**src/rtl/subleq_ctrl_hs.sv**
```systemverilog
// SUBLEQ instruction sequencer driving PC/R/MAR/MDR/ALU strobes over the shared bus,
// with req/ack memory handshake, run/step control, halt/timeout handling and retire counter.
module subleq_ctrl_hs #(
    parameter int BRANCH_MODE   = 0,
    parameter int HALT_ON_NEG_C = 1,
    parameter int TIMEOUT       = 255,
    parameter int ICOUNT_W      = 32
) (
    input  logic                clk,
    input  logic                reset_n,
    input  logic                run,
    input  logic                step,
    input  logic                flag_z,
    input  logic                flag_n,
    input  logic                c_msb,
    input  logic                mem_ack,
    output logic                pc_out,
    output logic                pc_in,
    output logic                pc_inc,
    output logic                r_in,
    output logic                mar_in,
    output logic                mdr_in,
    output logic                mdr_out,
    output logic                read_mem,
    output logic                write_mem,
    output logic                comp_alu,
    output logic                save_flags,
    output logic                busy,
    output logic                halted,
    output logic                mem_err,
    output logic [3:0]          state,
    output logic [ICOUNT_W-1:0] instr_count
);

    typedef enum logic [3:0] {
        IDLE   = 4'd0,
        A_ADDR = 4'd1,
        A_PRD  = 4'd2,
        A_PMAR = 4'd3,
        A_RD   = 4'd4,
        A_LAT  = 4'd5,
        B_ADDR = 4'd6,
        B_PRD  = 4'd7,
        B_PMAR = 4'd8,
        B_RD   = 4'd9,
        EXEC   = 4'd10,
        WB     = 4'd11,
        C_ADDR = 4'd12,
        C_RD   = 4'd13,
        BRANCH = 4'd14,
        HALT   = 4'd15
    } state_t;

    localparam int WCNT_W = (TIMEOUT < 2) ? 1 : $clog2(TIMEOUT + 1);

    state_t              state_q, state_d;
    logic [WCNT_W-1:0]   wait_cnt;
    logic                mem_err_q;
    logic [ICOUNT_W-1:0] count_q;
    logic                in_wait;
    logic                take;
    logic                timed_out;

    always_comb begin
        case (state_q)
            A_PRD, A_RD, B_PRD, B_RD, WB, C_RD: in_wait = 1'b1;
            default:                            in_wait = 1'b0;
        endcase
    end

    // Ack on the cycle the counter reaches TIMEOUT still completes the access
    assign timed_out = (TIMEOUT != 0) && in_wait && !mem_ack
                       && (wait_cnt == WCNT_W'(TIMEOUT));
    assign take      = (BRANCH_MODE != 0) ? flag_n : (flag_z | flag_n);

    always_comb begin
        state_d    = state_q;
        pc_out     = 1'b0;
        pc_in      = 1'b0;
        pc_inc     = 1'b0;
        r_in       = 1'b0;
        mar_in     = 1'b0;
        mdr_in     = 1'b0;
        mdr_out    = 1'b0;
        read_mem   = 1'b0;
        write_mem  = 1'b0;
        comp_alu   = 1'b0;
        save_flags = 1'b0;
        case (state_q)
            IDLE:   if (run || step) state_d = A_ADDR;
            A_ADDR: begin pc_out = 1'b1; mar_in = 1'b1; state_d = A_PRD; end
            A_PRD:  begin read_mem = 1'b1; if (mem_ack) state_d = A_PMAR; end
            A_PMAR: begin mdr_out = 1'b1; mar_in = 1'b1; state_d = A_RD; end
            A_RD:   begin read_mem = 1'b1; if (mem_ack) state_d = A_LAT; end
            A_LAT:  begin mdr_out = 1'b1; r_in = 1'b1; pc_inc = 1'b1; state_d = B_ADDR; end
            B_ADDR: begin pc_out = 1'b1; mar_in = 1'b1; state_d = B_PRD; end
            B_PRD:  begin read_mem = 1'b1; if (mem_ack) state_d = B_PMAR; end
            B_PMAR: begin mdr_out = 1'b1; mar_in = 1'b1; state_d = B_RD; end
            B_RD:   begin read_mem = 1'b1; if (mem_ack) state_d = EXEC; end
            EXEC: begin
                mdr_out    = 1'b1;
                comp_alu   = 1'b1;
                mdr_in     = 1'b1;
                save_flags = 1'b1;
                state_d    = WB;
            end
            WB: begin
                write_mem = 1'b1;
                if (mem_ack) begin
                    pc_inc  = 1'b1;
                    state_d = C_ADDR;
                end
            end
            C_ADDR: begin pc_out = 1'b1; mar_in = 1'b1; state_d = C_RD; end
            C_RD:   begin read_mem = 1'b1; if (mem_ack) state_d = BRANCH; end
            BRANCH: begin
                if (take && (HALT_ON_NEG_C != 0) && c_msb) begin
                    state_d = HALT;
                end else begin
                    if (take) begin
                        mdr_out = 1'b1;
                        pc_in   = 1'b1;
                    end else begin
                        pc_inc  = 1'b1;
                    end
                    state_d = run ? A_ADDR : IDLE;
                end
            end
            HALT:    state_d = HALT;
            default: state_d = IDLE;
        endcase
        if (timed_out) state_d = HALT;
    end

    always_ff @(posedge clk) begin
        if (!reset_n) begin
            state_q   <= IDLE;
            wait_cnt  <= '0;
            mem_err_q <= 1'b0;
            count_q   <= '0;
        end else begin
            state_q <= state_d;
            // Every wait state is entered from a non-wait state, so a state change clears it
            if (state_d != state_q)
                wait_cnt <= '0;
            else if (in_wait && (TIMEOUT != 0))
                wait_cnt <= wait_cnt + WCNT_W'(1);
            if (timed_out)
                mem_err_q <= 1'b1;
            if (state_q == BRANCH)
                count_q <= count_q + ICOUNT_W'(1);
        end
    end

    assign busy        = (state_q != IDLE) && (state_q != HALT);
    assign halted      = (state_q == HALT);
    assign mem_err     = mem_err_q;
    assign state       = state_q;
    assign instr_count = count_q;

endmodule

```
**config.mk**
```make
export PLATFORM = ihp-sg13g2
export DESIGN_NAME = subleq_ctrl_hs
export DESIGN_NICKNAME = d
export VERILOG_FILES = /design/src/rtl/subleq_ctrl_hs.sv
export SDC_FILE = /design/constraint.sdc
export NUM_CORES = 1
export LEC_CHECK = 0
export ABC_AREA = 1
export BUFFER_PORTS_ARGS = -buffer_cell sg13g2_buf_1
export CORE_MARGIN = 20
export CORE_UTILIZATION = 40
export CTS_CLUSTER_SIZE = 5
export DETAILED_ROUTE_END_ITERATION = 7
export PLACE_DENSITY = 0.66
export SLEW_MARGIN = 25
export SYNTH_ARGS = -nofsm -noshare
export SYNTH_HDL_FRONTEND = slang
export SYNTH_SLANG_ARGS = --single-unit
export TNS_END_PERCENT = 100
```
**constraint.sdc**
```tcl
create_clock -name clk -period 1.64 [get_ports clk]
set_clock_uncertainty 0.2 [all_clocks]
set_input_delay 0.082 -clock clk [delete_from_list [all_inputs] [get_ports clk]]
set_output_delay 0.082 -clock clk [all_outputs]
set_load 0.02 [all_outputs]
```
# Yosys cells after proc, flatten, opt, wreduce, memory -nomap -nowiden
# Cells that the tools add are included.
[totals] register_bits=45 input_bits=8 out_inout_bits=50 word_cells=66
[op_classes] add_sub_neg=2 n_eq_ne=18 n_mux=26 n_bitwise=2 n_reduce_logical=14
[ops] operator="$pmux W4 S16" n=1
[ops] operator="$mux W4" n=9
[ops] operator="$add A32 B1 Y32 const B" n=1
[ops] operator="$eq A4 B4 Y1 const B" n=8
[ops] operator="$eq A4 B3 Y1 const B" n=4
[ops] operator="$mux W1" n=14
[ops] operator="$reduce_or A5 Y1" n=2
[ops] operator="$add A8 B1 Y8 const B" n=1
[ops] operator="$eq A4 B2 Y1 const B" n=2
[ops] operator="$eq A8 B8 Y1 const B" n=1
[ops] operator="$reduce_or A6 Y1" n=1
[ops] operator="$eq A4 B1 Y1 const B" n=1
[ops] operator="$logic_and A1 B1 Y1" n=4
[ops] operator="$logic_not A4 Y1" n=1
[ops] operator="$ne A4 B4 Y1" n=1
[ops] operator="$ne A4 B4 Y1 const B" n=1
[ops] operator="$reduce_bool A4 Y1" n=1
[ops] operator="$reduce_or A4 Y1" n=1
[ops] operator="$pmux W1 S3" n=1
[ops] operator="$reduce_or A3 Y1" n=1
[ops] operator="$pmux W1 S2" n=1
[ops] operator="$reduce_or A2 Y1" n=1
[ops] operator="$logic_not A1 Y1" n=1
[ops] operator="$logic_or A1 B1 Y1" n=1
[ops] operator="2 further kinds" n=2

# Depth between registers and ports, before layout
# Gate-level depths: netlist of run 1.
[logic_depth] word_depth=8 depth_mapped=13 ltp_nobuf=13

# Least setup slack after synthesis of run 1
# Ideal clock, no wire load.
[synth_timing] path_kind="register to register" start="reg state_q[0] (netlist: state[0])" end="reg wait_cnt[0]" setup_time_ns=0.132 t_arrival_ns=1.481 t_required_ns=1.308 setup_slack_ns=-0.173 path_stages_with_launch=13 path_buffers=2 synth_period_minus_slack_ns=1.813 cell_sequence="dfrbpq_1 buf_16 nand2_1 nor2_1 inv_1 nand3_1 buf_4 nand3_1 nand3_1 nand2_1 nor2_1 nand2_2 nor3_1"
[synth_between] elab_chain_len=8 elab_cells_between_ends=31 classes_between="16 x eq/ne; 10 x mux; 5 x reduce/logical"
[synth_lines] element="from (decl)" line="56" source="state_t state_q, state_d;"
[synth_lines] element="from (signal assigned)" line="142" source="state_q <= state_d;"
[synth_lines] element="$eq A4 B4 Y1 (tied with other cells)" line="65, 89"
[synth_lines] element="$reduce_or A6 Y1" line="65" source="case (state_q)"
[synth_lines] element="$mux W1" line="65"
[synth_lines] element="$logic_and A1 B1 Y1" line="72" source="assign timed_out = (TIMEOUT != 0) && in_wait && !mem_ack"
[synth_lines] element="$logic_and A1 B1 Y1" line="73" source="&& (wait_cnt == WCNT_W'(TIMEOUT));"
[synth_lines] element="$mux W4" line="132" source="if (timed_out) state_d = HALT;"
[synth_lines] element="$ne A4 B4 Y1" line="144" source="if (state_d != state_q)"
[synth_lines] element="$reduce_or A2 Y1 (no line)"
[synth_lines] element="to (signal assigned)" line="147" source="wait_cnt <= wait_cnt + WCNT_W'(1);"
[synth_lines] element="to (decl)" line="57" source="logic [WCNT_W-1:0] wait_cnt;"
# Several ways; a longest one is shown, not always the timed one.
# A chain may end at the register's enable or synchronous reset.

# Worst setup path in the final report of run 1
[layout_timing] start="reg state_q[3] (netlist: state[3])" end="reg count_q[18] (netlist: instr_count[18])"
[layout_between] elab_chain_len=1
[layout_lines] element="$eq A4 B4 Y1" line="150" source="if (state_q == BRANCH)"
[layout_lines] element="to (signal assigned)" line="151" source="count_q <= count_q + ICOUNT_W'(1);"
[layout_lines] element="to (decl)" line="59" source="logic [ICOUNT_W-1:0] count_q;"
# No other way between the ends.

==> flow_metrics.tcl, run 1 <==
set metrics [dict create \
    final_common_cell "buf_1" \
    finalSetupViolations 10 \
    die_h_um 147.6 \
    dieArea_mm2 0.02180 \
    worst_slew_pin_slew_ns 0.2090 \
    synthCells 340 \
    clockBufferDepth 2 \
    final-seq-area_mm2 0.002217 \
    fanout_violations 0 \
    drv_slew 0 \
    power_density_mw_per_mm2 383.2 \
    cts_sinks 45 \
    yosys-top-cells-area "dfrbpq_1 (48%), nand2_1 (9.1%), nor2_1 (7.7%)" \
    rows 27 \
    hold_viol 0 \
    tritoncts "built" \
    hp-class "in -> reg" \
    final_nets 539 \
    ant_nets 0 \
    dp_cells 489 \
    setup_ws_ns -0.07880 \
    synthesis.area_mm2 0.004634 \
    period_needed_ns 1.719 \
    routedWlPerCell_um 19.01 \
    via_per_inst 4.894 \
    ff2ff_setup_slack_ns -0.08 \
    synth_seq_area_share_pct 47.57 \
    drcViolationCount 0 \
    dpl.hpwl_um 7814 \
    start_util_pct 42.42 \
    synth_top_cell_by_area "dfrbpq_1" \
    grt_antenna_before_repair 0 \
    fin_cells 536 \
    slew-limit-headroom_pct 91.66 \
    fin_tns_setup_ns -0.3579 \
    place.gp.congestion 0.5488 \
    fillers 638 \
    crit_required_ns 1.55 \
    htree_levels 3 \
    crit_type "reg -> reg" \
    finalCritPeriodShare_pct 104.8 \
    die_w_um 147.6 \
    root_buffer "buf_4" \
    gr-total-overflow 0 \
    rsz0062_at_grt "true" \
    grt_usage_pct 6.253 \
    ys_ff_latch 45 \
    total_power_mw 2.458 \
    synth_top_area_share_pct 47.57 \
    start_kind "flip-flop" \
    cts_buffers 9 \
    drive_gt1_share_pct 16.60 \
    nWellTaps 0 \
    worstPathArrival_ns 1.62 \
    peakVddDrop_uv 5769 \
    outcome "finished with violations" \
    cap_violations 0 \
    core_area_mm2 0.01092 \
    drt-initial-drc-count 129 \
    grt_pass1_vias 2559 \
    clock.fmax_ghz 0.5818 \
    yosysWarnings 1 \
    layout_common_cells "buf_1 (136), inv_1 (54), tiehi (45)" \
    crit_path_end_kind "flip-flop" \
    clkTransAtPathRegs_ns 0.04 \
    multi_input_area_mm2 0.002232 \
    violations "setup timing" \
    grt_max_degree 9 \
    leakagePower_nw 305.3 \
    io_buffers 57 \
    utilization_pct 58.71 \
    vias 2623 \
    clkLatencyLatePin_ns 0.23 \
    ys_types 28 \
    grt_pass1_wl_um 15420 \
    pin_count 58 \
    insertedDiodeCount 0 \
    path_max_fanout 4 \
    drt-total-wl_um 10190 \
    syn_avg_cell_area_um2 13.63 \
    drtPass1Iterations 4 \
    area.growth.synth_to_final_pct 38.41 \
]
-- per-stage QoR --
step | hold WS, ns | setup WS [ns] | cell area, um^2
finish | 0.05867 | -0.07880 | 6414
CTS | 0.01583 | -0.001303 | 6055
detailed placement | 0.08938 | -0.1022 | 5699
global route | 0.05205 | -0.1648 | 6414
floorplan | 0.02703 | -0.03195 | 4964
global placement | 0.08639 | -0.05836 | 5699
-- logic make-up after synthesis --
kind of cell,after synthesis,synth area share [%]
compound gates,31,6.263
xor+xnor,9,2.819
buf+inv,65,9.201
flops,45,47.57
other cells,1,0.1566
simple gates,189,33.99
-- where the power goes --
| group | total [mW] | internal [mW] | switching, mW |
|---|---|---|---|
| combinational | 0.437 | 0.175 | 0.262 |
| sequential | 1.53 | 1.51 | 0.0205 |
| clock | 0.494 | 0.235 | 0.259 |
-- what timing repair did --
item                                    4_1_cts  5_1_grt
cloned                                        0        0
hold buffers                                  1        1
resized for setup                            16       47
pin swaps                                     7       18
endpoints found under the setup margin       10       24
endpoints found under the hold margin         3        1
setup buffers                                11       18
-- final cells by class --
| cell class | instances | area share (%) |
|---|---|---|
| Multi-Input combinational cell | 229 | 34.79 |
| Sequential cell | 45 | 34.57 |
| Timing Repair Buffer | 144 | 17.62 |
| Inverter | 57 | 5.177 |
| Tie cell | 45 | 5.092 |
| Clock buffer | 13 | 2.489 |
| Clock inverter | 3 | 0.2546 |
-- per-layer routing --
layer | track usage, % | vias up | routed length, um
Metal2 | 16.03 | 1122 | 5568
Metal3 | 9.748 | 41 | 4438
Metal5 | 0 | - | 0
Metal4 | 0 | 0 | 180
Metal1 | - | 1460 | -
-- final timing paths --
kind                                from  cells past startpoint               to
worst max-delay path            state[3]                     11  instr_count[18]
worst min-delay path                step                      6         state[0]
worst max register to register  state[3]                     11  instr_count[18]
worst min register to register   mem_err                      2          mem_err
-- flip-flops by register name, indices dropped and copies added, names as in the netlist --
signal,cells
instr_count,32
mem_err,1
state,4
wait_cnt,8
-- synthesized netlist by cell type, drive strengths merged --
cell	count
nand2	62
inv	57
or2	1
xor2	1
a221oi	1
nand4	6
and2	3
o21ai	4
buf	8
nand3b	1
nand2b	4
a21oi	24
nor2b	7
nor3	33
dfrbpq	45
xnor2	8
a22oi	2
nor2	50
tiehi	1
nor4	3
nand3	19
-- worst max-delay path: stages (launching register included) --
cell and delay [ns]:
dfrbpq_2 0.23, buf_8 0.09, nand2_2 0.07, nor2_2 0.09
nand4_1 0.16, nor3_2 0.14, nand4_1 0.23, nor3_2 0.17
buf_1 0.11, inv_2 0.04, nand2_2 0.03, a21oi_2 0.04
Note: power is estimated with default switching activity, not from simulation.
==> run 2, diff against run 1 <==
--- a/config.mk
+++ b/config.mk
@@ -11,7 +11,7 @@
 export CORE_UTILIZATION = 40
 export CTS_CLUSTER_SIZE = 5
 export DETAILED_ROUTE_END_ITERATION = 7
-export PLACE_DENSITY = 0.66
+export PLACE_DENSITY = 0.75
 export SLEW_MARGIN = 25
 export SYNTH_ARGS = -nofsm -noshare
 export SYNTH_HDL_FRONTEND = slang
==> run 2 against run 1 <==
Against the previous run: via count down 0.99%; largest cell class unchanged; clock power down 9.5%; sequential power about the same; global-route usage down 0.51 points; highest routed layer unchanged; the flow still finishes with violations (setup timing); total power down 1.7%.
==> flow_metrics.tcl, run 2 (same netlist as run 1, synthesis figures left out) <==
set metrics [dict create \
    outcome "finished with violations" \
    violations "setup timing" \
    layout_common_cells "buf_1 (113), inv_1 (56), nand2_1 (46)" \
    peakVddDrop_uv 3946 \
    nWellTaps 0 \
    clkLatencyLatePin_ns 0.23 \
    gr-total-overflow 0 \
    tritoncts "built" \
    routedWlPerCell_um 19.60 \
    cap_violations 0 \
    hold_viol 0 \
    path_max_fanout 8 \
    hold_slack_ns 0.07688 \
    die_h_um 147.6 \
    worstHoldStart "step" \
    critical_path_buf_inv_count 2 \
    rsz0062_at_grt "true" \
    ant_nets 0 \
    placed_cell_area_mm2 0.005610 \
    grt_usage_pct 5.745 \
    hp-class "in -> reg" \
    reg2reg_depth 13 \
    worst_slew_pin_slew_ns 0.1998 \
    setup_ws_ns -0.04442 \
    htree_levels 3 \
    fin_cells 508 \
    dp_cells 476 \
    post-place-ws_ns -0.04816 \
    worstPathArrival_ns 1.59 \
    place.gp.congestion 0.5529 \
    crit_required_ns 1.54 \
    cts_buffers 9 \
    whs_endpoint "state[0]" \
    drt-total-wl_um 9956 \
    drcViolationCount 0 \
    start_kind "flip-flop" \
    drv_slew 0 \
    largest_reg_flops 32 \
    drt-initial-drc-count 139 \
    power_density_mw_per_mm2 391.1 \
    clock.fmax_ghz 0.5937 \
    fanout_violations 0 \
    cpPeakStageDelay_ns 0.25 \
    ff2ff_setup_slack_ns -0.04 \
    finalCritPeriodShare_pct 102.7 \
    slew-limit-headroom_pct 92.03 \
    cp_top_family "simple AND/OR/NAND/NOR gates" \
    crit_type "reg -> reg" \
    vias 2597 \
    r2r_end "wait_cnt[4]" \
    die_w_um 147.6 \
    grt_max_degree 9 \
    clkTransAtPathRegs_ns 0.04 \
    insertedDiodeCount 0 \
    final_nets 515 \
    leakagePower_nw 315.2 \
    dpl.hpwl_um 7590 \
    via_per_inst 5.112 \
    drive_gt1_share_pct 15.55 \
    crit_path_end_kind "flip-flop" \
    slowest_stage "dfrbpq_2" \
    area.growth.synth_to_final_pct 33.32 \
    core_area_mm2 0.01092 \
    r2r_start "state[0]" \
    pin_count 58 \
    grt_pass1_wl_um 14310 \
    drtPass1Iterations 4 \
    root_buffer "buf_4" \
    period_needed_ns 1.684 \
    grt_pass1_vias 2431 \
    utilization_pct 56.55 \
    hold_path_depth 6 \
    dieArea_mm2 0.02180 \
    cts_sinks 45 \
    start_util_pct 42.42 \
    finalSetupViolations 8 \
    grt_antenna_before_repair 0 \
    io_buffers 57 \
    clockBufferDepth 2 \
    final_common_cell "buf_1" \
    worstPathCellList "buf_8 > nand2_2 > nor2_2 > nor2_2 > nand4_1 > nor3_2 > nand2_1 > nand2_1 > nand2_1 > nor2_2 > nand2_2 > buf_8 > nor3_2" \
    fin_area_mm2 0.006178 \
    rows 27 \
]
## run 2: worst max path at each step
stage	depth (start not counted)	end	from	slack, ns
floorplan	12	wait_cnt[0]	state[2]	-0.03
global placement	10	wait_cnt[4]	state[0]	-0.02
detailed placement	10	wait_cnt[4]	state[0]	-0.05
CTS	12	wait_cnt[7]	state[2]	0.002
global route	13	wait_cnt[4]	state[0]	-0.12
finish	13	wait_cnt[4]	state[0]	-0.04
## run 2: area by class of cell
| type | instances | area, um^2 |
|---|---|---|
| tie cells | 45 | 326.6 |
| clock inverters | 3 | 16.33 |
| fillers | 643 | 4746 |
| multi-input cells | 229 | 2224 |
| inverters | 57 | 328.4 |
| flip-flops and latches | 45 | 2217 |
| repair buffers | 120 | 934.4 |
| clock buffers | 9 | 130.6 |
## run 2: stage by stage
| stage | power, mW | setup TNS (ns) |
|---|---|---|
| 2_1_floorplan | 1.772 | -0.2860 |
| 3_3_place_gp | 1.862 | -0.05696 |
| 3_5_place_dp | 1.869 | -0.1680 |
| 4_1_cts | 2.332 | 0 |
| 5_1_grt | 2.504 | -1.307 |
| 6_report | 2.416 | -0.1372 |
## run 2: layer usage
layer   vias up  part of all wire (%)  wire, um  GRT usage [%]
Metal5        -                     0         0              0
Metal4        0                   3.2       322         0.1066
Metal3       56                    44      4369          9.457
Metal2     1136                    53      5264          13.96
Metal1     1405                     -         -              -
## run 2: worst min-delay path, cell delays in order
cell,delay (ns)
buf_1,0.05
o21ai_1,0.07
nand3_1,0.06
nor3_2,0.04
buf_1,0.07
a21oi_1,0.06
## run 2: what timing repair did
action,4_1_cts,5_1_grt
cloned,0,0
setup endpoints to repair,9,25
resized for setup,6,47
setup buffers,3,17
hold endpoints to repair,3,0
hold buffers,1,0
pin swaps,4,24
## run 2: where the power goes
part | switching [mW] | internal (mW)
Combinational | 0.262 | 0.174
Sequential | 0.0243 | 1.51
Clock | 0.240 | 0.207
==> run 3, diff against run 2 <==
--- a/config.mk
+++ b/config.mk
@@ -11,7 +11,6 @@
 export CORE_UTILIZATION = 40
 export CTS_CLUSTER_SIZE = 5
 export DETAILED_ROUTE_END_ITERATION = 7
-export PLACE_DENSITY = 0.75
 export SLEW_MARGIN = 25
 export SYNTH_ARGS = -nofsm -noshare
 export SYNTH_HDL_FRONTEND = slang
==> run 3 against run 2 <==
Against the previous run: first-iteration DRC count fell by 37%; core utilization rose by 0.86 points; the run still ends with setup timing unresolved; die area did not move; setup slack improved by 0.030 ns; combinational power fell by 3%; fmax rose by 1.8%; largest power group unchanged; clock-buffer cell count rose by 4.
==> flow_metrics.tcl, run 3 (same netlist as run 1, synthesis figures left out) <==
set metrics [dict create \
    outcome "finished with violations" \
    violations "setup timing" \
    crit_type "reg -> reg" \
    worstPathArrival_ns 1.55 \
    drive_gt1_share_pct 14.67 \
    fillers 645 \
    routedWlPerCell_um 18.09 \
    grt_pass1_wl_um 15310 \
    drt-metal2-wl_um 4842 \
    cpPeakStageDelay_ns 0.26 \
    worst_slew_pin_slew_ns 0.1858 \
    drt-initial-drc-count 88 \
    grt_usage_pct 6.119 \
    grt_antenna_before_repair 0 \
    core_area_mm2 0.01092 \
    dpl.hpwl_um 7431 \
    path_max_fanout 8 \
    p_int_mw 1.913 \
    rsz0062_at_grt "true" \
    finalSetupViolations 1 \
    nWellTaps 0 \
    drtPass1Iterations 4 \
    area.growth.synth_to_final_pct 35.36 \
    grt_pass1_vias 2591 \
    power_density_mw_per_mm2 388.5 \
    final_nets 528 \
    p_comb_share_pct 17.3 \
    worstPathCellList "buf_1 > nor2_2 > a22oi_1 > nand3_1 > nand3_1 > nand2_1 > nand2_1 > nand2_2 > nor2_2 > nand2_2 > buf_8 > nor3_2" \
    cts_buffers 9 \
    slowest_stage "dfrbpq_2" \
    dieArea_mm2 0.02180 \
    pin_count 58 \
    largest_reg_flops 32 \
    finalCritPeriodShare_pct 100.9 \
    die_w_um 147.6 \
    layout_common_cells "buf_1 (129), inv_1 (57), tiehi (45)" \
    cap_violations 0 \
    seq_power_share_pct 62.7 \
    start_util_pct 42.42 \
    drcViolationCount 0 \
    peakVddDrop_uv 7019 \
    post-place-ws_ns -0.1008 \
    start_kind "flip-flop" \
    io_buffers 57 \
    drv_slew 0 \
    hp-class "in -> reg" \
    drt-total-wl_um 9497 \
    fanout_violations 0 \
    final_common_cell "buf_1" \
    leakagePower_nw 311.4 \
    gr-total-overflow 0 \
    place.gp.congestion 0.5522 \
    ant_nets 0 \
    tritoncts "built" \
    metal3_wirelength_um 4451 \
    htree_levels 3 \
    clkTransAtPathRegs_ns 0.05 \
    crit_path_end_kind "flip-flop" \
    period_needed_ns 1.655 \
    rows 27 \
    vias 2579 \
    utilization_pct 57.42 \
    root_buffer "buf_4" \
    insertedDiodeCount 0 \
    cts_sinks 45 \
    hold_viol 0 \
    via_per_inst 4.912 \
    slew-limit-headroom_pct 92.59 \
    grt_max_degree 9 \
    p_clk_share_pct 20.1 \
    dr_wl_metal4_um 192 \
    clockBufferDepth 2 \
    die_h_um 147.6 \
    power.switching_mw 0.5232 \
    clkLatencyLatePin_ns 0.23 \
    setup_ws_ns -0.01472 \
    crit_required_ns 1.54 \
    clock.fmax_ghz 0.6043 \
    sw_frac_of_total_pct 21.47 \
]
-- run 3: final timing paths --
path	startpoint	end	slack (ns)	cells after the start
worst max-delay path	state[0]	wait_cnt[2]	-0.01	12
worst min-delay path	step	state[0]	0.05	6
worst max register to register	state[0]	wait_cnt[2]	-0.01	12
worst min register to register	mem_err	mem_err	0.10	2
-- run 3: what timing repair did --
item | in CTS | in global routing
resized for setup | 13 | 37
pin swaps | 5 | 27
hold endpoints to repair | 4 | 0
setup endpoints to repair | 10 | 28
hold buffers | 1 | 0
setup buffers | 9 | 21
gates cloned | 0 | 0
-- run 3: per-stage QoR --
stage / std cells / cell area (um^2) / hold slack [ns] / TNS [ns] / power [mW]
final: 525 / 6272 / 0.05022 / -0.01472 / 2.437
after global routing: 525 / 6272 / 0.06443 / -0.6371 / 2.545
after CTS: 508 / 5966 / 0.03765 / 0 / 2.378
after detailed placement: 482 / 5648 / 0.09426 / -0.5430 / 1.867
after global placement: 482 / 5648 / 0.08676 / -0.3976 / 1.869
after floorplan: 384 / 4964 / 0.02703 / -0.2860 / 1.772
-- run 3: per-layer routing --
layer	vias up	share of wire (%)	track usage, %
Metal5	-	0.12	0
Metal4	2	2.0	0
Metal3	34	47	10.15
Metal2	1103	51	14.88
Metal1	1440	-	-
-- run 3: layout make-up --
type / instances / area [um^2] / share of cell area (%)
sequential: 45 / 2221 / 35.41
timing repair buffer: 133 / 1031 / 16.43
clock buffer: 13 / 159.7 / 2.546
inverter: 57 / 326.6 / 5.207
clock inverter: 3 / 16.33 / 0.2603
multi-input combinational: 229 / 2192 / 34.94
tie: 45 / 326.6 / 5.207
-- run 3: power groups by stage --
stage                     logic [mW]  clock network (mW)  registers [mW]
final                          0.421               0.489            1.53
after global routing           0.461               0.558            1.53
after CTS                      0.338               0.511            1.53
after detailed placement       0.321                   0            1.55
after global placement         0.325                   0            1.54
after floorplan                0.226                   0            1.55
-- run 3: critical path, delay by kind of cell (launching register included) --
kind	cells	cell delay [ns]
buffers and inverters	2	0.20
AND/OR/NAND/NOR	9	0.72
flip-flops	1	0.26
AO/OA/AOI/OAI	1	0.14
